===== src/rtl/instr_decode.sv =====
// rtl/instr_decode.sv - instruction register, field decode and four-cycle issue sequencer
// Optional condition-code evaluation at accept is enabled by defining COND_CHECK_EN.
module instr_decode (
  input  logic        CLOCK_50,
  input  logic        RESET,
  input  logic        instr_valid,
  input  logic [31:0] instr,
  output logic        instr_ready,
  input  logic [3:0]  flags,
  output logic [2:0]  CTRL_select,
  output logic [4:0]  IR_shamt5,
  output logic [3:0]  IR_rot,
  output logic [1:0]  IR_sh,
  output logic        IR_4th,
  output logic [23:0] IR_imm,
  output logic [3:0]  ra_n,
  output logic [3:0]  ra_d,
  output logic [3:0]  ra_s,
  output logic [3:0]  ra_m,
  output logic        op_valid,
  output logic        illegal,
  output logic        op_skipped
);

  typedef enum logic [2:0] {
    S_IDLE = 3'd0,
    S_RD   = 3'd1,
    S_SH   = 3'd2,
    S_OUT  = 3'd3,
    S_ERR  = 3'd4
  } state_t;

  state_t      state, state_nxt;
  logic [31:0] ir;
  logic        skip, skip_nxt;
  logic        accept;
  logic        sel_legal;
  logic        cond_pass;

  assign accept = instr_valid & instr_ready;

  always_comb begin
    sel_legal = 1'b1;
    case (instr[27:25])
      3'b100, 3'b110, 3'b111: sel_legal = 1'b0;
      default:                sel_legal = 1'b1;
    endcase
  end

`ifdef COND_CHECK_EN
  function automatic logic cond_ok(input logic [3:0] cc, input logic [3:0] nzcv);
    logic n, z, c, v;
    {n, z, c, v} = nzcv;
    case (cc)
      4'h0:    cond_ok = z;
      4'h1:    cond_ok = !z;
      4'h2:    cond_ok = c;
      4'h3:    cond_ok = !c;
      4'h4:    cond_ok = n;
      4'h5:    cond_ok = !n;
      4'h6:    cond_ok = v;
      4'h7:    cond_ok = !v;
      4'h8:    cond_ok = c && !z;
      4'h9:    cond_ok = !c || z;
      4'hA:    cond_ok = (n == v);
      4'hB:    cond_ok = (n != v);
      4'hC:    cond_ok = !z && (n == v);
      4'hD:    cond_ok = z || (n != v);
      default: cond_ok = 1'b1;
    endcase
  endfunction

  assign cond_pass = cond_ok(instr[31:28], flags);

  // The condition nibble is consumed at accept time, so the latched copy is never read.
  logic unused_bits;
  assign unused_bits = ^ir[31:28];
`else
  assign cond_pass = 1'b1;

  logic unused_bits;
  assign unused_bits = ^{flags, ir[31:28]};
`endif

  always_ff @(posedge CLOCK_50) begin
    if (RESET) begin
      ir <= 32'd0;
    end else if (accept) begin
      ir <= instr;
    end
  end

  always_ff @(posedge CLOCK_50) begin
    if (RESET) begin
      state <= S_IDLE;
      skip  <= 1'b0;
    end else begin
      state <= state_nxt;
      skip  <= skip_nxt;
    end
  end

  always_comb begin
    state_nxt   = state;
    skip_nxt    = skip;
    instr_ready = 1'b0;
    op_valid    = 1'b0;
    illegal     = 1'b0;
    op_skipped  = 1'b0;
    case (state)
      S_IDLE: begin
        instr_ready = 1'b1;
        skip_nxt    = 1'b0;
        if (accept) begin
          // Illegal select wins over a failed condition.
          if (!sel_legal) begin
            state_nxt = S_ERR;
          end else begin
            state_nxt = S_RD;
            skip_nxt  = !cond_pass;
          end
        end
      end
      S_RD: begin
        if (skip) begin
          op_skipped = 1'b1;
          skip_nxt   = 1'b0;
          state_nxt  = S_IDLE;
        end else begin
          state_nxt  = S_SH;
        end
      end
      S_SH: begin
        state_nxt = S_OUT;
      end
      S_OUT: begin
        op_valid  = 1'b1;
        state_nxt = S_IDLE;
      end
      S_ERR: begin
        illegal   = 1'b1;
        state_nxt = S_IDLE;
      end
      default: begin
        state_nxt = S_IDLE;
        skip_nxt  = 1'b0;
      end
    endcase
  end

  assign CTRL_select = ir[27:25];
  assign IR_shamt5   = ir[11:7];
  assign IR_rot      = ir[11:8];
  assign IR_sh       = ir[6:5];
  assign IR_4th      = ir[4];
  assign IR_imm      = ir[23:0];
  assign ra_n        = ir[19:16];
  assign ra_d        = ir[15:12];
  assign ra_s        = ir[11:8];
  assign ra_m        = ir[3:0];

endmodule


===== config.mk =====
export PLATFORM = ihp-sg13g2
export DESIGN_NAME = instr_decode
export DESIGN_NICKNAME = d
export VERILOG_FILES = /design/src/rtl/instr_decode.sv
export SDC_FILE = /design/constraint.sdc
export NUM_CORES = 1
export LEC_CHECK = 0
export BUFFER_PORTS_ARGS = -buffer_cell sg13g2_buf_2
export CAP_MARGIN = 20
export CORE_MARGIN = 18
export CORE_UTILIZATION = 47
export DETAILED_ROUTE_END_ITERATION = 8
export MAX_ROUTING_LAYER = Metal4
export PLACE_DENSITY_LB_ADDON = 0.08
export SETUP_SLACK_MARGIN = 0.15
export SKIP_CTS_REPAIR_TIMING = 1
export SLEW_MARGIN = 0
export SYNTH_ARGS = -nofsm -noshare
export SYNTH_HDL_FRONTEND = slang
export SYNTH_SLANG_ARGS = --single-unit

===== constraint.sdc =====
create_clock -name CLOCK_50 -period 1 [get_ports CLOCK_50]
set_input_delay 0.1 -clock CLOCK_50 [delete_from_list [all_inputs] [get_ports CLOCK_50]]
set_output_delay 0.1 -clock CLOCK_50 [all_outputs]
set_load 0.005 [all_outputs]

==> reports/metrics.yaml, run 1 <==
ir_drop_v: 0.00485
path_max_fanout: 6
ios: 98
yosysTopAreaCellShare_pct: 49.1
tap_cells: 0
drv_fanout: 0
rows: 20
grt_pass1_wl_mm: 9.24
min_period_over_period_pct: 89.1
arrival_ns: 1.00
ys_seq_elements: 30
vias: 1244
cts_buffers: 9
die_x_um: 116
wl_per_cell_um: 21.5
synthCells: 165
synth_top_area_cell: "dfrbpq_1"
n_antenna_cell: 0
clk_pin_slew_ns: 0.04
multiInputGateArea_um2: 1140
cts_root_buf: "buf_4"
tns_ns: 0
max_slew_margin_pct: 93.1
synth.distinct_cells: 21
critPathLaunchType: "flip-flop"
r2r_start: "state[2]"
rsz0062_at_grt: "yes"
hold_class: "input pin to flip-flop"
synthTopCellsByArea: "dfrbpq_1, nor2b_1, mux2_1"
post-dp-hpwl_mm: 4.96
drive_above_1_share_pct: 42.2
synth_comb_area_leader: "simple AND/OR/NAND/NOR gates"
crit_start: "state[2]"
power.density_nw_per_um2: 744
postRouteAntennaNets: 0
worst-endpoint-required_ns: 1.11
portBuffers: 87
min_period_ns: 0.891
die_area_um2: 13400
rr_worst_depth: 5
grt_overflow_total: 0
cts_max_level: 3
synth_simple_gate_area_share_pct: 20.6
synthXorXnorAreaFrac_pct: 0.485
synthMuxAreaShare_pct: 16.8
fillers: 308
first_pass_iters: 4
area_delta_synth_final_pct: 37.4
min_from: "instr[27]"
fmax_mhz: 1120
grt_max_degree: 9
status: "completed"
hold_end: "state[2]"
final-hold-violation-count: 0
yosysWarnings: 1
initial_utilization_pct: 50.0
drc: 0
worstReg2RegEnd: "ir[13]"
clk_latency_ns: 0.22
clockBufferDepth: 2
whs_path_depth: 3
leakagePower_nw: 144
synthTopCellsByCount: "nor2b_1, buf_1, dfrbpq_1"
core_um2: 5990
tightest_slew_ns: 0.172
final_nets: 316
slew_violations: 0
drt-total-wl_mm: 6.05
cts.sinks: 30
cts_tree: "built"
viasPerCell: 4.41
synth_area_um2: 2990
setup_viol: 0
skew_ns: 0.00538
rrSetupSlack_ns: 0.11
grt.total_usage_pct: 9.05
synth_most_common_cell: "nor2b_1"
seq_area_frac_synth_pct: 49.1
antenna_found_initial: 0
synth_flop_cell: "dfrbpq_1"
synth-compound-area-share_pct: 0
timing.hold.ws_ns: 0.0798
grt_pass1_vias: 1362
path_class: "flip-flop to flip-flop"
drt_iter0_markers: 45
gp_congestion: 0.703
cap_violations: 0
die_h_um: 116
seq_area_um2: 1480
synth_area_per_cell_um2: 18.1
worstSetupEndpointType: "flip-flop"
## sequential cells by signal (all words and copies together) (netlist names)
name / count
ir: 27
state: 3
## where the power goes
group / switching, mW / internal (mW)
registers: 0.0452 / 1.76
clock network: 0.302 / 0.390
logic: 0.191 / 0.374
## critical path, cell delays in order (launching register included)
cell and delay [ns]:
dfrbpq_2 0.20, nor3_2 0.10, and2_2 0.15, buf_8 0.09
buf_8 0.08, mux2_2 0.17
## per-layer routing
layer   track usage (%)  wire length (µm)  part of all wire (%)
Metal2             17.9              3630                    60
Metal3             9.19              2390                    40
Metal4                0                30                  0.50
Metal5                -                 0                     0
## how the worst max path moves through the flow
| stage | to | slack, ns | cells past startpoint |
|---|---|---|---|
| 5_1_grt | ir[11] | 0.08 | 5 |
| 2_1_floorplan | ir[0] | 0.15 | 5 |
| 3_5_place_dp | ir[23] | 0.07 | 5 |
| 4_1_cts | ir[21] | 0.06 | 5 |
| 6_report | ir[13] | 0.11 | 5 |
| 3_3_place_gp | ir[23] | 0.07 | 5 |
## cells by family (layout without fill, tap and decap cells)
group,Yosys count,in the layout
muxes,27,27
buffers and inverters,39,127
and+or+nand+nor,66,66
other,2,31
xor gates and xnor gates,1,1
DFF,30,30
## layout make-up
cell class	count	area share (%)
Tie cell	31	5.47
Multi-Input combinational cell	94	27.8
Clock inverter	2	0.265
Timing Repair Buffer	110	26.4
Inverter	1	0.132
Sequential cell	30	35.9
Clock buffer	14	4.06
## cell usage in the layout, fill, tap and decap left out, types with 2 or more instances in the layout
cell / n
nor2b_1: 54
nor3_1: 2
dfrbpq_1: 27
tiehi: 30
buf_4: 10
mux2_1: 20
inv_1: 3
mux2_2: 7
buf_2: 89
nor3_2: 2
buf_8: 5
dfrbpq_2: 3
buf_1: 19
## through the flow
stage / instances / setup slack (ns) / power [mW] / instance area [µm²] / util [%]
after floorplan: 194 / 0.146 / 2.15 / 3200 / -
after global placement: 260 / 0.0734 / 2.33 / 3810 / 63.7
after detailed placement: 260 / 0.0680 / 2.34 / 3810 / 63.7
after CTS: 276 / 0.0618 / 3.04 / 3990 / 66.7
after global routing: 282 / 0.0752 / 3.20 / 4110 / 68.7
final: 282 / 0.109 / 3.06 / 4110 / 68.7
No activity file was read; power rests on OpenSTA's default activity.
==> run 2: changes to the inputs <==
--- a/config.mk
+++ b/config.mk
@@ -7,6 +7,7 @@
 export LEC_CHECK = 0
 export BUFFER_PORTS_ARGS = -buffer_cell sg13g2_buf_2
 export CAP_MARGIN = 20
+export CORE_ASPECT_RATIO = 0.75
 export CORE_MARGIN = 18
 export CORE_UTILIZATION = 47
 export DETAILED_ROUTE_END_ITERATION = 8
==> reports/metrics.yaml, run 2 (synthesis results as in run 1) <==
core_um2: 6240  # +4.2%
die_area_um2: 13500  # +0.44%
min_from: "instr[27]"
viasPerCell: 4.30  # -2.4%
slew_violations: 0  # unchanged
tightest_slew_ns: 0.138  # -0.0338 ns
path_max_fanout: 7  # +1
n_antenna_cell: 0  # unchanged
die_x_um: 128  # +11%
drive_above_1_share_pct: 41.5  # -0.71 points
crit_top_cell: "buf_8"
drt-total-wl_mm: 5.86  # -3.3%
ir_drop_v: 0.00705  # +45%
first_pass_iters: 4  # unchanged
setup_viol: 0  # unchanged
wl_per_cell_um: 20.8  # -3.3%
r2r_start: "state[1]"
fmax_mhz: 1110  # -0.97%
crit_slowest_cell: "dfrbpq_2"
arrival_ns: 1.00  # about the same
grt.total_usage_pct: 8.49  # -0.55 points
tns_ns: 0  # unchanged
critPathLaunchType: "flip-flop"
power.total_mw: 3.06  # -0.11%
layout_commonest_cell: "buf_2"
grt_pass1_wl_mm: 8.48  # -8.3%
die_h_um: 105  # -9.2%
path_class: "flip-flop to flip-flop"
cts.sinks: 30  # unchanged
largest_reg_flops: 27  # unchanged
tap_cells: 0  # unchanged
crit_path_max_incr_delay_ns: 0.19  # about the same
final-hold-violation-count: 0  # unchanged
min_period_ns: 0.900  # +0.00875 ns
vias: 1214  # -2.4%
largestRegisters: "ir: 27 flops, state: 3 flops"
grt_overflow_total: 0  # unchanged
drt_iter0_markers: 50  # +11%
post-dp-hpwl_mm: 4.65  # -6.4%
ios: 98  # unchanged
max_slew_margin_pct: 94.5  # +1.3 points
final_cell_mix: "buf_2, nor2b_1, tiehi, dfrbpq_1, mux2_1"
area_delta_synth_final_pct: 36.9
clockBufferDepth: 2  # unchanged
clk_latency_ns: 0.22  # about the same
rsz0062_at_grt: "yes"
power.density_nw_per_um2: 746  # +0.24%
cap_violations: 0  # unchanged
leakagePower_nw: 157  # +8.8%
grt_pass1_vias: 1294  # -5.0%
clk_pin_slew_ns: 0.04  # about the same
cts_tree: "built"
path_cells: "nor3_2 -> and2_1 -> buf_8 -> buf_8 -> mux2_2"
postRouteAntennaNets: 0  # unchanged
rows: 18  # -10%
gp_congestion: 0.676  # -3.8%
timing.hold.ws_ns: 0.0765  # -0.00333 ns
cts_root_buf: "buf_4"
hold_class: "input pin to flip-flop"
cts_max_level: 3  # unchanged
worst-endpoint-required_ns: 1.10  # about the same
min_period_over_period_pct: 90.0  # +0.87 points
cts_buffers: 9  # unchanged
largest_register: "ir"
drc: 0  # unchanged
skew_ns: 0.00571  # +0.000335 ns
status: "completed"
initial_utilization_pct: 48.0  # -2.0 points
portBuffers: 87  # unchanged
worstSetupEndpointType: "flip-flop"
drv_fanout: 0  # unchanged
antenna_found_initial: 0  # unchanged
grt_max_degree: 9  # unchanged
crit_start: "state[1]"
final_nets: 316  # unchanged
run 2: changes by cell type in the layout (fill, tap and decap cells not counted):
cell	delta
nor3_2	-1
and2_1	+1
buf_4	-1
buf_2	+1
and2_2	-1
nor3_1	+1
run 2: worst max-delay path: cells and delay by family (launching register included):
kind	cells	cell delay [ns]
DFF	1	0.19
muxes	1	0.17
and+or+nand+nor	2	0.24
buffers and inverters	2	0.18
run 2: worst paths after layout:
path | end | slack (ns) | depth (start not counted)
max reg2reg | ir[16] | 0.10 | 5
min | state[2] | 0.08 | 3
max | ir[16] | 0.10 | 5
min reg2reg | state[1] | 0.27 | 1
run 2: where the power goes:
part,internal [mW],switching (mW),total (mW)
registers,1.76,0.0447,1.80
clock network,0.390,0.308,0.699
logic,0.371,0.185,0.556
total,2.52,0.539,3.06
run 2: metrics by stage:
step	worst slack, ns	utilization, %	area, µm²	cells
2_1_floorplan	0.146	-	3200	194
3_3_place_gp	0.0579	61.0	3810	262
3_5_place_dp	0.0587	61.0	3810	262
4_1_cts	0.0439	63.9	3980	278
5_1_grt	0.0496	65.7	4100	282
6_report	0.100	65.7	4100	282
run 2: cell type report:
class / count / area, µm²
clock inverters: 2 / 10.9
flip-flops and latches: 30 / 1480
fillers: 344 / 2140
multi-input cells: 94 / 1130
inverters: 1 / 5.44
repair buffers: 110 / 1080
tie cells: 31 / 225
clock buffers: 14 / 167
run 2: metal layers:
metal | part of all wire (%) | vias up | wire, µm | GRT usage, %
Metal4 | 0.61 | 0 | 36 | 0
Metal1 | - | 725 | - | -
Metal2 | 57 | 481 | 3320 | 15.3
Metal5 | 0 | - | 0 | -
Metal3 | 43 | 8 | 2500 | 9.74
==> run 3: changes to the inputs <==
--- a/config.mk
+++ b/config.mk
@@ -5,6 +5,7 @@
 export SDC_FILE = /design/constraint.sdc
 export NUM_CORES = 1
 export LEC_CHECK = 0
+export ABC_AREA = 1
 export BUFFER_PORTS_ARGS = -buffer_cell sg13g2_buf_2
 export CAP_MARGIN = 20
 export CORE_ASPECT_RATIO = 0.75
==> reports/metrics.yaml, run 3 <==
status: "completed"
hold_class: "input pin to flip-flop"
cts_buffers: 9  # unchanged
arrival_ns: 0.97  # -0.03 ns
synth_area_per_cell_um2: 13.6  # -25%
clk_pin_slew_ns: 0.04  # about the same
n_antenna_cell: 0  # unchanged
placed_cells: 324  # +24%
sw_frac_of_total_pct: 20.3  # +2.6 points
route.metal4.wl_um: 5  # -86%
path_max_fanout: 6  # -1
skew_ns: 0.00604  # +0.000328 ns
drt-total-wl_mm: 6.88  # +17%
min_from: "RESET"
antenna_found_initial: 0  # unchanged
yosysWarnings: 1  # unchanged
whs_path_depth: 4  # +1
final-hold-violation-count: 0  # unchanged
p_int_mw: 2.58  # +2.6%
cts_root_buf: "buf_4"
min_period_ns: 0.862  # -0.0379 ns
ys_seq_elements: 30  # unchanged
drt_iter0_markers: 77  # +54%
ios: 98  # unchanged
min_period_over_period_pct: 86.2  # -3.8 points
worst-endpoint-required_ns: 1.10  # about the same
rrSetupSlack_ns: 0.14  # +0.04 ns
grt_pass1_vias: 1678  # +30%
tap_cells: 0  # unchanged
wl_metal2_mm: 3.77  # +13%
crit_path_max_incr_delay_ns: 0.19  # about the same
synth_top_area_cell: "dfrbpq_1"
post-dp-hpwl_mm: 5.54  # +19%
wl_per_cell_um: 20.0  # -3.5%
drive_above_1_share_pct: 36.7  # -4.8 points
critPathLaunchType: "flip-flop"
power.density_nw_per_um2: 753  # +0.91%
drc: 0  # unchanged
final_nets: 382  # +21%
leakagePower_nw: 153  # -2.8%
synth_area_um2: 3090  # +3.3%
layout_commonest_cell: "buf_2"
synth_flop_cell: "dfrbpq_1"
seq_area_frac_synth_pct: 47.5  # -1.6 points
path_cells: "nor2_2 -> nand3_1 -> buf_2 -> buf_4 -> nand2b_1 -> nor2b_1"
rows: 18  # unchanged
die_area_um2: 13800  # +2.3%
tightest_slew_ns: 0.146  # +0.00798 ns
yosysTopAreaCellShare_pct: 47.5  # -1.6 points
p_switching_mw: 0.656  # +22%
largest_reg_flops: 27  # unchanged
portBuffers: 87  # unchanged
die_x_um: 130  # +1.2%
cap_violations: 0  # unchanged
grt_overflow_total: 0  # unchanged
final_cell_mix: "buf_2, inv_1, tiehi, nand2_1"
synth.distinct_cells: 16  # -24%
setup_viol: 0  # unchanged
layout_setup_ws_ns: 0.138  # +0.0379 ns
p_seq_share_pct: 57.2  # -1.7 points
synthTopCellsByCount: "buf_1, dfrbpq_1, inv_1"
r2r_start: "state[1]"
synth_most_common_cell: "buf_1"
power.total_mw: 3.24  # +6.0%
max_slew_margin_pct: 94.2  # -0.32 points
grt_pass1_wl_mm: 10.6  # +25%
largest_register: "ir"
die_h_um: 106  # +1.1%
viasPerCell: 4.58  # +6.4%
hold_end: "state[0]"
cts.sinks: 30  # unchanged
gp_congestion: 0.636  # -6.0%
wl_metal3_mm: 3.11  # +24%
ir_drop_v: 0.00945  # +34%
pre_cts_ws_ns: 0.121  # +0.0620 ns
combPwrFrac_pct: 23.5  # +5.3 points
clk_latency_ns: 0.23  # about the same
grt.total_usage_pct: 10.1  # +1.6 points
rr_worst_depth: 6  # +1
area_delta_synth_final_pct: 39.1
cts_max_level: 3  # unchanged
crit_slowest_cell: "dfrbpq_2"
postRouteAntennaNets: 0  # unchanged
largestRegisters: "ir: 27 flops, state: 3 flops"
fin_cells: 343  # +22%
fmax_mhz: 1160  # +4.4%
synthCells: 227  # +38%
clock_power_share_pct: 19.3  # -3.6 points
tns_ns: 0  # unchanged
worstSetupEndpointType: "flip-flop"
worstReg2RegEnd: "ir[0]"
vias: 1571  # +29%
slew_violations: 0  # unchanged
rsz0062_at_grt: "yes"
cts_tree: "built"
drv_fanout: 0  # unchanged
initial_utilization_pct: 48.8  # +0.83 points
core_um2: 6340  # +1.6%
first_pass_iters: 4  # unchanged
fin_util_pct: 67.9  # +2.2 points
synthTopCellsByArea: "dfrbpq_1, nand4_1, nor2b_1"
clockBufferDepth: 2  # unchanged
path_class: "flip-flop to flip-flop"
grt_max_degree: 9  # unchanged
## run 3: cell count changes after synthesis, sizes merged, moves of 26 or more
cell,change
nand2,+29
nand2b,+26
nor2b,-26
mux2,-27
nand4,+27
inv,+29
## run 3: area by class of cell
class                           count  area, µm²
Inverter                           30        171
Clock inverter                      2       10.9
Multi-Input combinational cell    122       1130
Sequential cell                    30       1480
Timing Repair Buffer              119       1160
Clock buffer                        9        131
Fill cell                         346       2030
Tie cell                           31        225
## run 3: power by group through the flow
stage / Clock, mW / Sequential (mW) / Combinational (mW)
2_1_floorplan: 0 / 1.86 / 0.399
3_3_place_gp: 0 / 1.86 / 0.642
3_5_place_dp: 0 / 1.87 / 0.651
4_1_cts: 0.640 / 1.85 / 0.655
5_1_grt: 0.704 / 1.87 / 0.835
6_report: 0.624 / 1.85 / 0.762
## run 3: worst max-delay path: cells and delay by family (launching register included)
family        cells  cell delay, ns
buf+inv           2            0.21
flops             1            0.19
simple gates      4            0.34
## run 3: metal layers
layer / vias up / GRT usage (%) / share of wire [%]
Metal5: - / - / 0
Metal1: 903 / - / -
Metal2: 664 / 18.4 / 55
Metal3: 4 / 11.4 / 45
Metal4: 0 / 0 / 0.073
## run 3: worst max path at each step
stage,from,endpoint,slack [ns]
floorplan,state[2],ir[10],0.24
global placement,state[2],ir[17],0.12
detailed placement,state[0],ir[21],0.12
CTS,state[2],illegal,0.01
global route,state[1],ir[3],0.08
finish,state[1],ir[0],0.14
## run 3: cell families after synthesis
kind of cell	after synthesis	synth area share (%)
AO/OA/AOI/OAI	2	0.587
buffers and inverters	73	16.5
other	2	0.469
AND/OR/NAND/NOR	120	34.9
flip-flops	30	47.5
## run 3: through the flow
stage	hold WS [ns]	instance area [µm²]
global route	0.0766	4300
floorplan	0.231	3300
detailed placement	0.293	3930
CTS	0.0808	4080
finish	0.0948	4300
global placement	0.297	3930
